The PDK used here is ASAP7 with modified .lib files: the timing, capacitance and power values were changed, while the .lef, .gds and wire RC files are unchanged. All results below are for the modified .lib, and differ from what the original PDK gives.

[config.mk]
export PLATFORM = asap7
export DESIGN_NAME = univ_shift_reg_flat
export DESIGN_NICKNAME = d
export VERILOG_FILES = /design/src/rtl/univ_shift_reg_if.sv /design/src/rtl/univ_shift_reg.sv /design/src/flat_wrapper.sv
export SDC_FILE = /design/constraint.sdc
export NUM_CORES = 1
export LEC_CHECK = 0
export ABC_CLOCK_PERIOD_IN_PS = 660
export BC_NLDM_LIB_FILES = /design/modified/asap7sc7p5t_AO_RVT_FF_nldm_211120.lib /design/modified/asap7sc7p5t_INVBUF_RVT_FF_nldm_220122.lib /design/modified/asap7sc7p5t_OA_RVT_FF_nldm_211120.lib /design/modified/asap7sc7p5t_SIMPLE_RVT_FF_nldm_211120.lib /design/modified/asap7sc7p5t_SEQ_RVT_FF_nldm_220123.lib
export BUFFER_PORTS_ARGS = -buffer_cell BUFx2_ASAP7_75t_R
export CORE_MARGIN = 1
export CORE_UTILIZATION = 30
export CORNER = BC
export DETAILED_ROUTE_END_ITERATION = 12
export PLACE_DENSITY_LB_ADDON = 0.12
export SYNTH_ARGS = -nofsm -noshare
export SYNTH_HDL_FRONTEND = slang
export SYNTH_SLANG_ARGS = --single-unit
export TNS_END_PERCENT = 100
[constraint.sdc]
# times in ps, capacitances in fF
create_clock -name clk -period 660 [get_ports clk]
set_clock_uncertainty 20 [all_clocks]
set_input_delay 66 -clock clk [delete_from_list [all_inputs] [get_ports clk]]
set_output_delay 66 -clock clk [all_outputs]
set_load 2 [all_outputs]
[src/rtl/univ_shift_reg_if.sv]
// Signal bundle for univ_shift_reg: control/data inputs from the master,
// register contents, serial taps and burst handshake back from the slave.
interface univ_shift_reg_if #(
    parameter int WIDTH = 8,
    parameter int CNT_W = 4
);
    logic             load;
    logic             shift_en;
    logic             dir;
    logic             rotate;
    logic             s_in_r;
    logic             s_in_l;
    logic             start;
    logic [CNT_W-1:0] cnt;
    logic [WIDTH-1:0] p_in;
    logic [WIDTH-1:0] p_out;
    logic             s_out_r;
    logic             s_out_l;
    logic             busy;
    logic             done;

    modport master (
        output load, shift_en, dir, rotate, s_in_r, s_in_l, start, cnt, p_in,
        input  p_out, s_out_r, s_out_l, busy, done
    );

    modport slave (
        input  load, shift_en, dir, rotate, s_in_r, s_in_l, start, cnt, p_in,
        output p_out, s_out_r, s_out_l, busy, done
    );
endinterface

[src/rtl/univ_shift_reg.sv]
// Universal WIDTH-bit shift register: parallel load, single shifts/rotates,
// and an autonomous burst engine that performs cnt shifts from one start pulse.
module univ_shift_reg #(
    parameter int WIDTH = 8,
    parameter int CNT_W = 4
) (
    input  logic            clk,
    input  logic            rst,
    univ_shift_reg_if.slave bus
);
    typedef enum logic {IDLE, SHIFT} state_t;

    localparam logic [CNT_W-1:0] CNT_ONE = CNT_W'(1);

    state_t           state_q, state_d;
    logic [WIDTH-1:0] data_q,  data_d;
    logic [CNT_W-1:0] cnt_q,   cnt_d;
    logic             dir_q,   dir_d;
    logic             rot_q,   rot_d;
    logic             done_q,  done_d;

    // One shift step; serial inputs are always the live ones, even mid-burst.
    function automatic logic [WIDTH-1:0] shift_once(
        input logic [WIDTH-1:0] d,
        input logic             left,
        input logic             rot,
        input logic             sin_r,
        input logic             sin_l
    );
        if (left)
            return {d[WIDTH-2:0], rot ? d[WIDTH-1] : sin_l};
        else
            return {rot ? d[0] : sin_r, d[WIDTH-1:1]};
    endfunction

    always_comb begin
        // NOTE: every _d gets a default first so no path leaves it unassigned,
        // which would otherwise infer a latch.
        state_d = state_q;
        data_d  = data_q;
        cnt_d   = cnt_q;
        dir_d   = dir_q;
        rot_d   = rot_q;
        done_d  = 1'b0;

        if (bus.load) begin
            data_d  = bus.p_in;
            state_d = IDLE;
            cnt_d   = '0;
        end else if (state_q == SHIFT) begin
            data_d = shift_once(data_q, dir_q, rot_q, bus.s_in_r, bus.s_in_l);
            cnt_d  = cnt_q - CNT_ONE;
            if (cnt_q == CNT_ONE) begin
                state_d = IDLE;
                done_d  = 1'b1;
            end
        end else if (bus.start) begin
            // A zero-length burst completes immediately without ever going busy.
            if (bus.cnt == '0) begin
                done_d = 1'b1;
            end else begin
                state_d = SHIFT;
                cnt_d   = bus.cnt;
                dir_d   = bus.dir;
                rot_d   = bus.rotate;
            end
        end else if (bus.shift_en) begin
            data_d = shift_once(data_q, bus.dir, bus.rotate, bus.s_in_r, bus.s_in_l);
        end
    end

    always_ff @(posedge clk) begin
        // NOTE: registers use non-blocking assignments so every flop samples
        // the pre-edge values regardless of statement order.
        if (rst) begin
            state_q <= IDLE;
            data_q  <= '0;
            cnt_q   <= '0;
            dir_q   <= 1'b0;
            rot_q   <= 1'b0;
            done_q  <= 1'b0;
        end else begin
            state_q <= state_d;
            data_q  <= data_d;
            cnt_q   <= cnt_d;
            dir_q   <= dir_d;
            rot_q   <= rot_d;
            done_q  <= done_d;
        end
    end

    assign bus.p_out   = data_q;
    assign bus.s_out_r = data_q[0];
    assign bus.s_out_l = data_q[WIDTH-1];
    assign bus.busy    = (state_q == SHIFT);
    assign bus.done    = done_q;
endmodule

[src/flat_wrapper.sv]
// flat-port wrapper written by rule: the top's interface ports become plain ports
module univ_shift_reg_flat 
#(
    parameter int WIDTH = 8,
    parameter int CNT_W = 4
)
  (clk, rst, bus_load, bus_shift_en, bus_dir, bus_rotate, bus_s_in_r, bus_s_in_l, bus_start, bus_cnt, bus_p_in, bus_p_out, bus_s_out_r, bus_s_out_l, bus_busy, bus_done);
  univ_shift_reg_if #(.WIDTH(WIDTH), .CNT_W(CNT_W)) bus_i ();
  input  logic clk;
  input  logic rst;
  input wire logic [$bits(bus_i.load)-1:0] bus_load;
  input wire logic [$bits(bus_i.shift_en)-1:0] bus_shift_en;
  input wire logic [$bits(bus_i.dir)-1:0] bus_dir;
  input wire logic [$bits(bus_i.rotate)-1:0] bus_rotate;
  input wire logic [$bits(bus_i.s_in_r)-1:0] bus_s_in_r;
  input wire logic [$bits(bus_i.s_in_l)-1:0] bus_s_in_l;
  input wire logic [$bits(bus_i.start)-1:0] bus_start;
  input wire logic [$bits(bus_i.cnt)-1:0] bus_cnt;
  input wire logic [$bits(bus_i.p_in)-1:0] bus_p_in;
  output wire logic [$bits(bus_i.p_out)-1:0] bus_p_out;
  output wire logic [$bits(bus_i.s_out_r)-1:0] bus_s_out_r;
  output wire logic [$bits(bus_i.s_out_l)-1:0] bus_s_out_l;
  output wire logic [$bits(bus_i.busy)-1:0] bus_busy;
  output wire logic [$bits(bus_i.done)-1:0] bus_done;
  assign bus_i.load = bus_load;
  assign bus_i.shift_en = bus_shift_en;
  assign bus_i.dir = bus_dir;
  assign bus_i.rotate = bus_rotate;
  assign bus_i.s_in_r = bus_s_in_r;
  assign bus_i.s_in_l = bus_s_in_l;
  assign bus_i.start = bus_start;
  assign bus_i.cnt = bus_cnt;
  assign bus_i.p_in = bus_p_in;
  assign bus_p_out = bus_i.p_out;
  assign bus_s_out_r = bus_i.s_out_r;
  assign bus_s_out_l = bus_i.s_out_l;
  assign bus_busy = bus_i.busy;
  assign bus_done = bus_i.done;
  univ_shift_reg #(.WIDTH(WIDTH), .CNT_W(CNT_W)) u_core (.clk(clk), .rst(rst), .bus(bus_i));
endmodule
[asap7_excerpts/config.mk]
# From asap7/config.mk (excerpt)
# The design's config.mk overrides what is set with ?=.
export DONT_USE_CELLS          = *x1p*_ASAP7* *xp*_ASAP7*
export DONT_USE_CELLS          += SDF* ICG*
export IO_PLACER_H             ?= M4
export IO_PLACER_V             ?= M5
export MIN_ROUTING_LAYER       ?= M2
export MIN_CLK_ROUTING_LAYER   ?= M4
export MAX_ROUTING_LAYER       ?= M7
[asap7_excerpts/tech.lef]
# From asap7/lef/asap7_tech_1x_201209.lef (excerpt)
LAYER M2
  TYPE ROUTING ;
  DIRECTION HORIZONTAL ;
  WIDTH 0.018 ;
  PITCH 0.045 0.036 ;
END M2
LAYER M3
  TYPE ROUTING ;
  DIRECTION VERTICAL ;
  PITCH 0.036 ;
  WIDTH 0.018 ;
END M3
LAYER M4
  TYPE ROUTING ;
  DIRECTION HORIZONTAL ;
  PITCH 0.048 ;
  WIDTH 0.024 ;
END M4
LAYER M5
  TYPE ROUTING ;
  DIRECTION VERTICAL ;
  PITCH 0.048 ;
  WIDTH 0.024 ;
END M5
LAYER M6
  TYPE ROUTING ;
  DIRECTION HORIZONTAL ;
  PITCH 0.064 ;
  WIDTH 0.032 ;
END M6
LAYER M7
  TYPE ROUTING ;
  DIRECTION VERTICAL ;
  PITCH 0.064 ;
  WIDTH 0.032 ;
  TYPE ROUTING ;
  DIRECTION VERTICAL ;
END M7
# From asap7/lef/asap7sc7p5t_28_R_1x_220121a.lef (excerpt)
SITE asap7sc7p5t
  CLASS CORE ;
  SIZE 0.054 BY 0.270 ;
END asap7sc7p5t
[asap7_excerpts/setRC.tcl]
# From asap7/setRC.tcl (excerpt)
# Resistance in kohm and capacitance in fF, per um of wire. Final timing uses extracted values instead.
set_layer_rc -layer M2 -resistance 4.62311E-02 -capacitance 1.84542E-01
set_layer_rc -layer M3 -resistance 3.63251E-02 -capacitance 1.53955E-01
set_layer_rc -layer M4 -resistance 2.03083E-02 -capacitance 1.89434E-01
set_layer_rc -layer M5 -resistance 1.93005E-02 -capacitance 1.71593E-01
set_layer_rc -layer M6 -resistance 1.18619E-02 -capacitance 1.76146E-01
set_layer_rc -layer M7 -resistance 1.25311E-02 -capacitance 1.47030E-01
set_wire_rc -signal -resistance 3.23151E-02 -capacitance 1.73323E-01
set_wire_rc -clock -resistance 5.13971E-02 -capacitance 1.44549E-01
[asap7_excerpts/modified/cells.lib]
/* Modified .lib (not the original ASAP7 values) */
/* Excerpt of the modified library that the flow read. Cells: for some kinds of gate, the type with
   the most instances after synthesis (run 1). It also covers part of the worst setup path after
   synthesis (run 1). Delay tables are given for some arcs of that path, cut to the rows and columns
   near its slews and loads. Where several tables fit an arc's edges, the slowest sets its delay;
   tables that set no delay on this path are left out. The other tables are samples, cut to their
   first index points. Units and nominal conditions, the same in each file, are given once.
   Everything else is left out. */
/* /design/modified/asap7sc7p5t_AO_RVT_FF_nldm_211120.lib (modified) */
library (asap7sc7p5t_AO_RVT_FF_nldm_211120) {
  delay_model : table_lookup;
  capacitive_load_unit (1,ff);
  leakage_power_unit : "1pW";
  time_unit : "1ps";
  voltage_unit : "1V";
  input_threshold_pct_fall : 50;
  input_threshold_pct_rise : 50;
  nom_voltage : 0.77;
  output_threshold_pct_fall : 50;
  output_threshold_pct_rise : 50;
  slew_lower_threshold_pct_fall : 10;
  slew_lower_threshold_pct_rise : 10;
  slew_upper_threshold_pct_fall : 90;
  slew_upper_threshold_pct_rise : 90;
  lu_table_template (delay_template_7x7_x1) {
    variable_1 : input_net_transition;
    variable_2 : total_output_net_capacitance;
  }
  power_lut_template (power_template_7x7_x1) {
    variable_1 : input_transition_time;
    variable_2 : total_output_net_capacitance;
  }
  cell (AO21x1_ASAP7_75t_R) {
    area : 0.08748;
    leakage_power () {
      value : 53.3098;
    }
    pin (Y) {
      direction : output;
      function : "(A1 * A2) + (B)";
      timing () {
        related_pin : "A1";
        timing_sense : positive_unate;
        timing_type : combinational;
        cell_rise (delay_template_7x7_x1) {
          index_1 ("5, 10, 20");
          index_2 ("0.72, 1.44");
          values ( \
            "10.7058, 12.6808", \
            "11.4681, 13.4463", \
            "12.7302, 14.7446" \
          );
        }
      }
      internal_power () {
        related_pin : "B";
        when : "(!A1 * !A2)";
        rise_power (power_template_7x7_x1) {
          index_1 ("5, 10, 20");
          index_2 ("0.72, 1.44");
          values ( \
            "0.151967, 0.159116", \
            "0.14467, 0.150553", \
            "0.140398, 0.14573" \
          );
        }
      }
    }
    pin (A1) {
      direction : input;
      capacitance : 0.496006;
    }
    pin (A2) {
      direction : input;
      capacitance : 0.507338;
    }
    pin (B) {
      direction : input;
      capacitance : 0.50757;
    }
  }
}
/* /design/modified/asap7sc7p5t_INVBUF_RVT_FF_nldm_220122.lib (modified) */
library (asap7sc7p5t_INVBUF_RVT_FF_nldm_211120) {
  lu_table_template (delay_template_7x7_x1) {
    variable_1 : input_net_transition;
    variable_2 : total_output_net_capacitance;
  }
  cell (BUFx6f_ASAP7_75t_R) {
    area : 0.1458;
    leakage_power () {
      value : 101.763;
    }
    pin (Y) {
      direction : output;
      function : "A";
      timing () {
        related_pin : "A";
        timing_sense : positive_unate;
        timing_type : combinational;
        cell_rise (delay_template_7x7_x1) {
          index_1 ("5, 10");
          index_2 ("2.88, 5.76, 11.52");
          values ( \
            "13.9745, 16.0979, 19.7697", \
            "15.944, 18.0566, 21.6966" \
          );
        }
      }
    }
    pin (A) {
      direction : input;
      capacitance : 1.19984;
    }
  }
  cell (INVx1_ASAP7_75t_R) {
    area : 0.04374;
    leakage_power () {
      value : 11.4157;
    }
    pin (Y) {
      direction : output;
      function : "!A";
      timing () {
        related_pin : "A";
        timing_sense : negative_unate;
        timing_type : combinational;
        cell_rise (delay_template_7x7_x1) {
          index_1 ("5, 10");
          index_2 ("0.72, 1.44");
          values ( \
            "4.7877, 6.60815", \
            "6.15016, 8.15834" \
          );
        }
      }
    }
    pin (A) {
      direction : input;
      capacitance : 0.676879;
    }
  }
}
/* /design/modified/asap7sc7p5t_OA_RVT_FF_nldm_211120.lib (modified) */
library (asap7sc7p5t_OA_RVT_FF_nldm_211120) {
  lu_table_template (delay_template_7x7_x1) {
    variable_1 : input_net_transition;
    variable_2 : total_output_net_capacitance;
  }
  power_lut_template (power_template_7x7_x1) {
    variable_1 : input_transition_time;
    variable_2 : total_output_net_capacitance;
  }
  cell (OA211x2_ASAP7_75t_R) {
    area : 0.11664;
    leakage_power () {
      value : 69.2181;
    }
    pin (Y) {
      direction : output;
      function : "(A1 * B * C) + (A2 * B * C)";
      timing () {
        related_pin : "B";
        timing_sense : positive_unate;
        timing_type : combinational;
        when : "(A1 * A2 * C)";
        cell_fall (delay_template_7x7_x1) {
          index_1 ("10, 20");
          index_2 ("1.44, 2.88, 5.76");
          values ( \
            "38.2878, 42.3424, 48.8053", \
            "42.6979, 46.7583, 53.2237" \
          );
        }
      }
      internal_power () {
        related_pin : "C";
        when : "(!A1 * A2 * B)";
        rise_power (power_template_7x7_x1) {
          index_1 ("5, 10, 20");
          index_2 ("1.44, 2.88, 5.76");
          values ( \
            "0.391831, 0.402074, 0.41784", \
            "0.388197, 0.398094, 0.413996", \
            "0.383687, 0.392048, 0.396924" \
          );
        }
      }
    }
    pin (A1) {
      direction : input;
      capacitance : 0.589871;
    }
    pin (A2) {
      direction : input;
      capacitance : 0.621757;
    }
    pin (B) {
      direction : input;
      capacitance : 0.476349;
    }
    pin (C) {
      direction : input;
      capacitance : 0.487514;
    }
  }
}
/* /design/modified/asap7sc7p5t_SIMPLE_RVT_FF_nldm_211120.lib (modified) */
library (asap7sc7p5t_SIMPLE_RVT_FF_nldm_250407) {
  lu_table_template (delay_template_7x7) {
    variable_1 : input_net_transition;
    variable_2 : total_output_net_capacitance;
  }
  cell (AND2x2_ASAP7_75t_R) {
    area : 0.08748;
    cell_leakage_power : 38.3836;
    leakage_power () {
      value : 38.3836;
    }
    pin (Y) {
      direction : output;
      function : "(A * B)";
      timing () {
        related_pin : "A";
        timing_sense : positive_unate;
        timing_type : combinational;
        cell_rise (delay_template_7x7) {
          index_1 ("5, 10");
          index_2 ("1.44, 2.88");
          values ( \
            "15.686, 18.3719", \
            "16.733, 19.4163" \
          );
        }
      }
    }
    pin (A) {
      direction : input;
      capacitance : 0.520285;
    }
    pin (B) {
      direction : input;
      capacitance : 0.53085;
    }
  }
  cell (NAND2x1_ASAP7_75t_R) {
    area : 0.08748;
    cell_leakage_power : 35.0509;
    leakage_power () {
      value : 35.0509;
    }
    pin (Y) {
      direction : output;
      function : "(!A) + (!B)";
    }
    pin (A) {
      direction : input;
      capacitance : 1.12214;
    }
    pin (B) {
      direction : input;
      capacitance : 1.12377;
    }
  }
  cell (NAND3x1_ASAP7_75t_R) {
    area : 0.16038;
    pin (Y) {
      direction : output;
      function : "(!A) + (!B) + (!C)";
      timing () {
        related_pin : "C";
        timing_sense : negative_unate;
        timing_type : combinational;
        cell_rise (delay_template_7x7) {
          index_1 ("10, 20, 40, 80");
          index_2 ("2.88, 5.76");
          values ( \
            "21.3372, 30.2928", \
            "25.2864, 34.2553", \
            "33.024, 42.3298", \
            "44.7587, 56.7191" \
          );
        }
      }
    }
    pin (A) {
      direction : input;
      capacitance : 1.47751;
    }
    pin (B) {
      direction : input;
      capacitance : 1.43724;
    }
    pin (C) {
      direction : input;
      capacitance : 1.38675;
    }
  }
  cell (NOR2x1_ASAP7_75t_R) {
    area : 0.08748;
    cell_leakage_power : 21.5603;
    leakage_power () {
      value : 21.5603;
    }
    pin (Y) {
      direction : output;
      function : "(!A * !B)";
      timing () {
        related_pin : "A";
        timing_sense : negative_unate;
        timing_type : combinational;
        cell_rise (delay_template_7x7) {
          index_1 ("5, 10");
          index_2 ("0.72, 1.44");
          values ( \
            "8.9924, 11.496", \
            "10.6076, 13.1912" \
          );
        }
      }
    }
    pin (A) {
      direction : input;
      capacitance : 1.05676;
    }
    pin (B) {
      direction : input;
      capacitance : 1.07106;
    }
  }
  cell (OR2x2_ASAP7_75t_R) {
    area : 0.08748;
    pin (Y) {
      direction : output;
      function : "(A) + (B)";
      timing () {
        related_pin : "B";
        timing_sense : positive_unate;
        timing_type : combinational;
        cell_rise (delay_template_7x7) {
          index_1 ("20, 40, 80");
          index_2 ("2.88, 5.76");
          values ( \
            "22.38, 26.984", \
            "26.7391, 31.4172", \
            "32.5121, 37.2694" \
          );
        }
      }
    }
    pin (A) {
      direction : input;
      capacitance : 0.499484;
    }
    pin (B) {
      direction : input;
      capacitance : 0.497677;
    }
  }
  cell (OR4x1_ASAP7_75t_R) {
    area : 0.10206;
    cell_leakage_power : 32.0963;
    leakage_power () {
      value : 32.0963;
    }
    pin (Y) {
      direction : output;
      function : "(A) + (B) + (C) + (D)";
      timing () {
        related_pin : "D";
        timing_sense : positive_unate;
        timing_type : combinational;
        cell_fall (delay_template_7x7) {
          index_1 ("5, 10");
          index_2 ("2.88, 5.76");
          values ( \
            "36.6989, 45.4941", \
            "37.5735, 46.3679" \
          );
        }
      }
    }
    pin (A) {
      direction : input;
      capacitance : 0.571529;
    }
    pin (B) {
      direction : input;
      capacitance : 0.533871;
    }
    pin (C) {
      direction : input;
      capacitance : 0.532731;
    }
    pin (D) {
      direction : input;
      capacitance : 0.548485;
    }
  }
}
/* /design/modified/asap7sc7p5t_SEQ_RVT_FF_nldm_220123.lib (modified) */
library (asap7sc7p5t_SEQ_RVT_FF_nldm_220123) {
  lu_table_template (delay_template_7x7) {
    variable_1 : input_net_transition;
    variable_2 : total_output_net_capacitance;
  }
  power_lut_template (passive_power_template_7x1) {
    variable_1 : input_transition_time;
  }
  cell (DFFHQNx1_ASAP7_75t_R) {
    area : 0.2916;
    leakage_power () {
      value : 81.3769;
    }
    pin (QN) {
      direction : output;
      function : "IQN";
      timing () {
        related_pin : "CLK";
        timing_sense : non_unate;
        timing_type : rising_edge;
        cell_rise (delay_template_7x7) {
          index_1 ("5, 10");
          index_2 ("0.72, 1.44, 2.88");
          values ( \
            "42.5312, 46.7286, 53.5915", \
            "44.513, 48.6603, 55.531" \
          );
        }
      }
    }
    pin (CLK) {
      direction : input;
      capacitance : 0.485469;
      internal_power () {
        when : "(!D * !QN)";
        fall_power (passive_power_template_7x1) {
          index_1 ("5, 10, 20");
          values ( \
            "1.08031, 1.07159, 1.06383" \
          );
        }
      }
    }
    pin (D) {
      direction : input;
      capacitance : 0.577855;
    }
    ff (IQN,IQNN) {
      clocked_on : "CLK";
      next_state : "!D";
    }
  }
}
The following results are with the modified .lib, not the original.
**Cells and area after synthesis (run 1), for the excerpt's cell types**

Cells by type:

| cell type | number | total area (sq um) |
|---|---|---|
| INVx1 | 21 | 0.919 |
| AO21x1 | 19 | 1.662 |
| DFFHQNx1 | 16 | 4.666 |
| AND2x2 | 14 | 1.225 |
| NAND2x1 | 14 | 1.225 |
| OA211x2 | 13 | 1.516 |
| NOR2x1 | 5 | 0.437 |
| BUFx6f | 4 | 0.583 |
| OR4x1 | 2 | 0.204 |
| OR2x2 | 2 | 0.175 |
| NAND3x1 | 1 | 0.160 |
| other types (15) | 35 | 3.907 |
| all cells | 146 | 16.680 |

**Cell delays on the worst setup path before layout (run 1)**

OpenSTA, ideal clock, no wires.

- Path kind: input-to-reg
- Arrival at the input port: 66.0 ps

Arc by arc:

| cell type | pins | transitions | input transition (ps) | fanout | load capacitance (fF) | cell delay (ps) |
|---|---|---|---|---|---|---|
| OR4x1 | D->Y | fall->fall | 0.0 | 3 | 3.38 | 37.4 |
| NAND3x1 | C->Y | fall->rise | 25.6 | 4 | 3.38 | 29.1 |
| OR2x2 | B->Y | rise->rise | 37.5 | 4 | 3.49 | 27.2 |
| NAND2x1 | B->Y | rise->fall | 16.0 | 1 | 0.47 | 7.2 |
| OA211x2 | B->Y | fall->fall | 10.8 | 1 | 0.58 | 36.2 |

- Data arrival time: 203.0 ps
- Data required time: 625.5 ps
- Path slack: 422.5 ps

The following results are with the modified .lib, not the original.
==> flow_summary.toml, run 1 <==
[clocking]
cts_setup_buffers = 0
cts.htree.levels = 1
root_buffer = "BUFx2"
cts_made_buffers = 3
clk_pin_slew_ps = 28
holdBufCountCts = 0
clock_path_buffers = 2
cts_tree = "done"
clock-sinks = 16
clkLatencyLatePin_ps = 41
ctsResizeCount = 0

[final_layout]
utilization_pct = 36.98
final_cell_mix = "BUFx2 (35), INVx1 (21), AO21x1 (19), DFFHQNx1 (16)"
n_antenna_cell = 0
finalNonFillerCells = 227
area_growth_pct = 19.58
mostFrequentLayoutCell = "BUFx2"
fillers = 293
final_nets = 195
drive_above_1_share_pct = 42.77
finalInstanceArea_um2 = 19.95

[timing]
fmax_mhz = 3692
rsz0062_at_grt = "no"
worst-slew-pin-transition_ps = 93.69
setup_viol = 0
fin_crit_sh_pct = 41.04
hold_slack_ps = 14.66
max_slew_margin_pct = 70.72
layout_setup_ws_ps = 389.2
setup_tns_ps = 0
hold_violations = 0
drv_slew = 0
period_needed_ps = 270.8

[global_route]
m3_usage_pct = 9.451
grt.overflow.total = 0
busiest_layer = "M2"
m4_usage_pct = 2.683
grt_pass1_vias = 1334
grt_max_degree = 17
grt_pass1_wl_um = 593
grtUsageTotal_pct = 5.340
m2_usage_pct = 12.00

[synth]
synth_nets = 167
ys_ff_latch = 16
synth.distinct_cells = 26
yosysSeqAreaShare_pct = 27.97
synth_cells = 146
ys.flop_type = "DFFHQNx1"
syn_area_um2 = 16.68
ys_warn_count = 1
syn_avg_cell_area_um2 = 0.1142
async_flop_share_pct = 0

[setup_path]
cp.required_ps = 574
cp_num_buf_inv = 2
cp_slowest_cell = "DFFHQNx1"
cp.depth = 2
cp-end-kind = "primary output"
cp-start-kind = "flop"
rr_worst_depth = 4
cpPeakStageDelay_ps = 90
crit_type = "flop to primary output"
path_cells = "INVx1 > BUFx2"
crit_family = "flip-flops"
cp.arrival_ps = 185
cp_max_fo = 12

[power]
p_sw_mw = 0.03049
pwr-share-seq_pct = 52.3
internal_power_mw = 0.09004
p_leak_nw = 5.761
power_density_mw_per_mm2 = 6043
clkPwrFrac_pct = 18.2
ir_drop_v = 0.001215
p_comb_share_pct = 29.5
total_power_mw = 0.1205
swShare_pct = 25.29

[route]
drtIter0Drc = 36
drc = 0
avgRoutedWirePerCell_um = 1.643
drtAntennaViolNets = 0
first_pass_iters = 4
via_per_inst = 5.930
wl_um = 373
num_vias = 1346

[placement]
placed_area_um2 = 19.61
gp_congestion = 0.5000
preCtsSetupSlack_ps = 393.6
io_buffers = 32
dp.final_hpwl_um = 287.4
dpl.cell_count = 223

[flow_run]
cap_violations = 0

[floorplanning]
pin_count = 33
core_um2 = 53.93
rows = 27
fp.dieH_um = 9.456
die-area_um2 = 89.42
initial_core_util_pct = 30.93
die_x_um = 9.456

[status]
status = "finished, final reports clean"

[worst_hold_path]
whs_path_depth = 2
hold_class = "input port to flop"
-- power groups by stage --
stage,registers [mW],logic (mW),clock network (mW)
2_1_floorplan,0.0636,0.0309,0
3_3_place_gp,0.0650,0.0356,0
3_5_place_dp,0.0650,0.0357,0
4_1_cts,0.0630,0.0357,0.0221
5_1_grt,0.0633,0.0371,0.0231
6_report,0.0630,0.0356,0.0219
-- area by class of cell --
cell class                 instances  area, um2  share of cell area [%]
multi-input combinational         98      9.958                   49.93
timing repair buffer              32      2.333                   11.70
sequential                        16      4.666                   23.39
clock buffer                       4     0.3353                   1.681
tap                               54      1.575                   7.895
inverter                          23      1.079                   5.409
-- per-layer routing --
| metal | wire length, um | vias to the layer above |
|---|---|---|
| M1 | - | 553 |
| M2 | 162 | 708 |
| M3 | 158 | 66 |
| M4 | 32 | 19 |
| M5 | 20 | 0 |
| M6 | 0 | 0 |
| M7 | 0 | - |
-- final timing paths --
check                                         start             endpoint  slack (ps)
worst max-delay path                u_core.bus.busy             bus_busy         389
worst min register to register  u_core.bus.p_out[0]  u_core.bus.p_out[0]          37
worst min-delay path                            rst  u_core.bus.p_out[5]          15
worst max register to register      u_core.bus.busy  u_core.bus.p_out[4]         393
-- sequential cells by signal, summed over array words and instances, names as in the netlist --
name,flops
u_core.bus.busy,1
u_core.bus.done,1
u_core.bus.p_out,8
u_core.cnt_q,4
u_core.dir_q,1
u_core.rot_q,1
-- synthesized netlist by cell type, types with 4 or more instances --
| library cell | count | area share [%] |
|---|---|---|
| OA211x2 | 13 | 9.1 |
| NAND2x1 | 14 | 7.3 |
| AO21x1 | 19 | 10 |
| DFFHQNx1 | 16 | 28 |
| BUFx6f | 4 | 3.5 |
| AOI21x1 | 5 | 3.5 |
| INVx1 | 21 | 5.5 |
| AND2x2 | 14 | 7.3 |
| NOR2x1 | 5 | 2.6 |
| OA21x2 | 6 | 3.7 |
-- cell families after synthesis --
| family | after synthesis | synth area share (%) |
|---|---|---|
| flip-flops | 16 | 27.97 |
| buffers and inverters | 32 | 12.33 |
| AND/OR/NAND/NOR | 44 | 24.21 |
| AO/OA/AOI/OAI | 54 | 35.49 |
Note: power is estimated with default switching activity, not from simulation.
==> run 2: changes to the inputs <==
Settings changed: ABC_AREA from default to 1, ABC_CLOCK_PERIOD_IN_PS 660 to 265.
Clock period 660 ps to 265 ps, I/O delays scaled along.
The following results are with the modified .lib, not the original.
==> flow_summary.toml, run 2 <==
[status]
status = "finished, final reports clean"

[synth]
synthTopCellsByArea = "AOI21x1 (27%), DFFHQNx1 (23%), NAND2x1 (9.4%)"
synth_top_area_share_pct = 27.39
syn_area_um2 = 20.44
ys_ff_latch = 16
synth_common_cells = "AOI21x1 (48), INVx1 (32), NAND2x1 (22)"
ys.flop_type = "DFFHQNx1"
synth_nets = 202
yosys.area.top_type = "AOI21x1"
synth.distinct_cells = 22
synth_cells = 181
async_flop_share_pct = 0
yosysSeqAreaShare_pct = 22.82
synth.most_common_cell = "AOI21x1"
ys_warn_count = 1
syn_avg_cell_area_um2 = 0.1129

[floorplanning]
core_um2 = 66.48
die_x_um = 10.25
initial_core_util_pct = 30.75
pin_count = 33
fp.dieH_um = 10.25
rows = 30
die-area_um2 = 105.1

[final_layout]
final_nets = 249
final_cell_mix = "BUFx2 (56), AOI21x1 (48), INVx1 (32), NAND2x1 (22), DFFHQNx1 (16)"
mostFrequentLayoutCell = "BUFx2"
utilization_pct = 38.07
area_growth_pct = 23.82
n_antenna_cell = 0
largest_register_ffs = 8
drive_above_1_share_pct = 30.53

[worst_hold_path]
hold_class = "input port to flop"

[timing]
period_needed_ps = 208.1
rsz0062_at_grt = "no"
worst-slew-pin-transition_ps = 63.88
hold_violations = 0
max_slew_margin_pct = 80.04
fin_crit_sh_pct = 78.52
drv_slew = 0
fmax_mhz = 4806
setup_viol = 0
setup_tns_ps = 0
hold_slack_ps = 0.1710

[route]
drtAntennaViolNets = 0
wl_um = 418
dr_wl_m3_um = 196
avgRoutedWirePerCell_um = 1.462
drc = 0
first_pass_iters = 2
drtIter0Drc = 12
routedLengthm2_um = 174
m4WireLength_um = 29
via_per_inst = 5.619
num_vias = 1607
top_layer_used = "M5"

[global_route]
grtUsageTotal_pct = 5.316
grt_pass1_wl_um = 691
grt_max_degree = 15
grt_pass1_vias = 1550
grt.overflow.total = 0

[placement]
io_buffers = 32
gp_congestion = 0.5239
dp.final_hpwl_um = 330.5

[power]
clkPwrFrac_pct = 13.8
p_comb_share_pct = 34.3
power_density_mw_per_mm2 = 11960
ir_drop_v = 0.001994
p_leak_nw = 6.664
swShare_pct = 30.14
internal_power_mw = 0.2115
pwr-share-seq_pct = 51.8
total_power_mw = 0.3027
p_sw_mw = 0.09123

[clocking]
clock_path_buffers = 2
ctsResizeCount = 0
clk_pin_slew_ps = 24
clkLatencyLatePin_ps = 39
cts_tree = "done"
cts.htree.levels = 1
clock-sinks = 16
root_buffer = "BUFx2"
cts_made_buffers = 3

[setup_path]
cp.arrival_ps = 220
crit_type = "flop to flop"
cp-start-kind = "flop"
path_cells = "INVx4 > NOR2x2 > AND2x4 > AOI21x1 > BUFx2 > AOI21x1 > BUFx2"
cp-end-kind = "flop"
cp.required_ps = 277
cp_slowest_cell = "DFFHQNx1"
cp_max_fo = 14
cpPeakStageDelay_ps = 61

[flow_run]
cap_violations = 0
## run 2: final cells by class
class                           count  area (um2)
Sequential cell                    16       4.666
Tap cell                           60       1.750
Fill cell                         380       41.17
Multi-Input combinational cell    118       13.09
Timing Repair Buffer               55       4.039
Inverter                           34       1.545
Clock buffer                        3      0.2187
## run 2: path summary, 6_finish.rpt
kind                                           from                   to  cells past startpoint  slack, ps
worst max register to register      u_core.bus.busy  u_core.bus.p_out[1]                      7         57
worst min-delay path                       bus_load  u_core.bus.p_out[3]                      4        0.2
worst max-delay path                u_core.bus.busy  u_core.bus.p_out[1]                      7         57
worst min register to register  u_core.bus.p_out[2]  u_core.bus.p_out[2]                      2         29
## run 2: logic make-up (layout without fill, tap and decap cells)
logic type             Yosys count  after routing  synth area share (%)
AND/OR/NAND/NOR                 45             45                 21.61
flip-flops                      16             16                 22.82
AO/OA/AOI/OAI                   73             73                 42.44
buffers and inverters           47             92                 13.12
## run 2: metal layers
metal  vias up  track usage, %
M1         677               -
M2         849           12.03
M3          59           10.42
M4          22           2.030
M5           0           1.326
M6           0               0
M7           -               0
## run 2: through the flow
| step | setup slack [ps] | instance area [um2] | cells |
|---|---|---|---|
| 3_3_place_gp | 74.03 | 23.56 | 262 |
| 4_1_cts | 59.42 | 25.31 | 286 |
| 5_1_grt | 50.87 | 25.31 | 286 |
| 6_report | 56.93 | 25.31 | 286 |
| 3_5_place_dp | 72.66 | 23.56 | 262 |
| 2_1_floorplan | 77.03 | 20.44 | 181 |
## run 2: power by group through the flow
| stage | clock, mW | sequential (mW) | combinational, mW |
|---|---|---|---|
| finish | 0.0419 | 0.157 | 0.104 |
| global route | 0.0447 | 0.158 | 0.110 |
| CTS | 0.0429 | 0.157 | 0.105 |
| detailed placement | 0 | 0.162 | 0.0974 |
| global placement | 0 | 0.163 | 0.0980 |
| floorplan | 0 | 0.158 | 0.0851 |
## run 2: critical path, delay by kind of cell, from the launching register on
family	cells	cell delay [ps]
DFF	1	61
buffers and inverters	3	52
and+or+nand+nor	2	49
AOI/OAI and AO/OA	2	13
## run 2: timing repair
item,4_1_cts,5_1_grt
hold buffers,21,0
hold endpoints to repair,15,0
setup endpoints to repair,0,0
setup buffers,0,0
==> run 3: changes to the inputs <==
Settings changed: ABC_CLOCK_PERIOD_IN_PS 265 to 205.
Clock period 265 ps to 205 ps, I/O delays scaled along.
The following results are with the modified .lib, not the original.
==> flow_summary.toml, run 3 (same netlist as run 2, synthesis figures left out) <==
[timing]
fin_crit_sh_pct = 96.08
worst-slew-pin-transition_ps = 61.56
rsz0062_at_grt = "no"
setup_tns_ps = 0
drv_slew = 0
max_slew_margin_pct = 80.76
period_needed_ps = 197.0
fmax_mhz = 5077
setup_viol = 0
hold_violations = 0
hold_slack_ps = 1.959

[setup_path]
cp_max_fo = 6
cp-start-kind = "flop"
cpPeakStageDelay_ps = 61
cp.required_ps = 218
cp_slowest_cell = "DFFHQNx1"
cpMostUsedCell = "BUFx2"
cp.arrival_ps = 210
cp-end-kind = "flop"
crit_type = "flop to flop"
cp_num_buf_inv = 5
path_cells = "INVx4 > NOR2x2 > AOI22x1 > BUFx2 > INVx1 > BUFx2 > AOI21x1 > BUFx2 > AOI21x1"
crit_family = "buffers and inverters"

[clocking]
clock-sinks = 16
root_buffer = "BUFx2"
ctsResizeCount = 0
holdBufCountCts = 49
clkLatencyLatePin_ps = 40
cts.htree.levels = 1
cts_made_buffers = 3
cts_setup_buffers = 0
cts_tree = "done"
clk_pin_slew_ps = 27
clock_path_buffers = 2

[power]
internal_power_mw = 0.2967
clkPwrFrac_pct = 16.4
power_density_mw_per_mm2 = 15170
p_sw_mw = 0.1253
ir_drop_v = 0.002410
swShare_pct = 29.69
pwr-share-seq_pct = 48.1
p_leak_nw = 7.340
p_comb_share_pct = 35.6

[floorplanning]
die-area_um2 = 105.1
fp.dieH_um = 10.25
rows = 30
initial_core_util_pct = 30.75
die_x_um = 10.25
core_um2 = 66.48
pin_count = 33

[route]
drtIter0Drc = 15
via_per_inst = 5.489
num_vias = 1751
drtAntennaViolNets = 0
avgRoutedWirePerCell_um = 1.398
wl_um = 446
first_pass_iters = 2
drc = 0

[global_route]
grt_pass1_vias = 1709
grt_max_degree = 14
grt.overflow.total = 0
grtUsageTotal_pct = 5.540
grt_pass1_wl_um = 733

[final_layout]
drive_above_1_share_pct = 39.38
area_growth_pct = 36.09
n_antenna_cell = 0
final_nets = 281
final_cell_mix = "BUFx2 (84), AOI21x1 (48), INVx1 (32), NAND2x1 (22), DFFHQNx1 (16)"
mostFrequentLayoutCell = "BUFx2"
largest_register_ffs = 8

[flow_run]
cap_violations = 0

[worst_hold_path]
hold_class = "input port to flop"

[status]
status = "finished, final reports clean"

[placement]
dp.final_hpwl_um = 345.1
io_buffers = 32
gp_congestion = 0.5343
## run 3: cell count changes in the layout (fill, tap and decap cells not counted)
cell    before  now
BUFx2       56   84
BUFx4f       0    1
BUFx3        2    6
## run 3: layout make-up
| cell class | count | area [um2] |
|---|---|---|
| fillers | 396 | 38.67 |
| flip-flops and latches | 16 | 4.666 |
| well taps | 60 | 1.750 |
| multi-input cells | 118 | 13.09 |
| inverters | 34 | 1.545 |
| repair buffers | 87 | 6.430 |
| clock buffers | 4 | 0.3353 |
## run 3: through the flow
| step | cells | setup WS [ps] | util, % | area, um2 | total power, mW |
|---|---|---|---|---|---|
| 6_report | 319 | 8.046 | 41.84 | 27.82 | 0.4219 |
| 5_1_grt | 319 | 1.237 | 41.84 | 27.82 | 0.4363 |
| 4_1_cts | 319 | 8.323 | 41.84 | 27.82 | 0.4257 |
| 3_5_place_dp | 266 | 21.52 | 35.96 | 23.91 | 0.3381 |
| 3_3_place_gp | 266 | 21.50 | 35.96 | 23.91 | 0.3390 |
| 2_1_floorplan | 181 | 17.03 | - | 20.44 | 0.3137 |
## run 3: worst min-delay path, delay by kind of cell
kind                   cells  cell delay, ps
AOI/OAI and AO/OA          3              20
buffers and inverters      2              40
## run 3: power by group through the flow
stage          Sequential (mW)  Clock (mW)  Combinational (mW)
6_report                 0.203      0.0691               0.150
5_1_grt                  0.204      0.0744               0.158
4_1_cts                  0.203      0.0716               0.151
3_5_place_dp             0.210           0               0.128
3_3_place_gp             0.210           0               0.129
2_1_floorplan            0.204           0               0.110
## run 3: worst paths after layout
path | slack (ps) | endpoint | startpoint | cells after the start
setup / recovery | 8 | u_core.bus.p_out[7] | u_core.bus.busy | 9
hold reg to reg | 30 | u_core.bus.p_out[2] | u_core.bus.p_out[2] | 2
setup reg to reg | 8 | u_core.bus.p_out[7] | u_core.bus.busy | 9
hold / removal | 2 | u_core.bus.p_out[3] | bus_load | 5
## run 3: per-layer routing
| metal | vias up | wire [um] | GRT usage [%] | share of wire [%] |
|---|---|---|---|---|
| M1 | 742 | - | - | - |
| M2 | 921 | 179 | 12.24 | 40 |
| M3 | 62 | 210 | 11.01 | 47 |
| M4 | 26 | 35 | 1.791 | 7.8 |
| M5 | 0 | 21 | 1.864 | 4.7 |
| M6 | 0 | 0 | 0 | 0 |
| M7 | - | 0 | 0 | 0 |
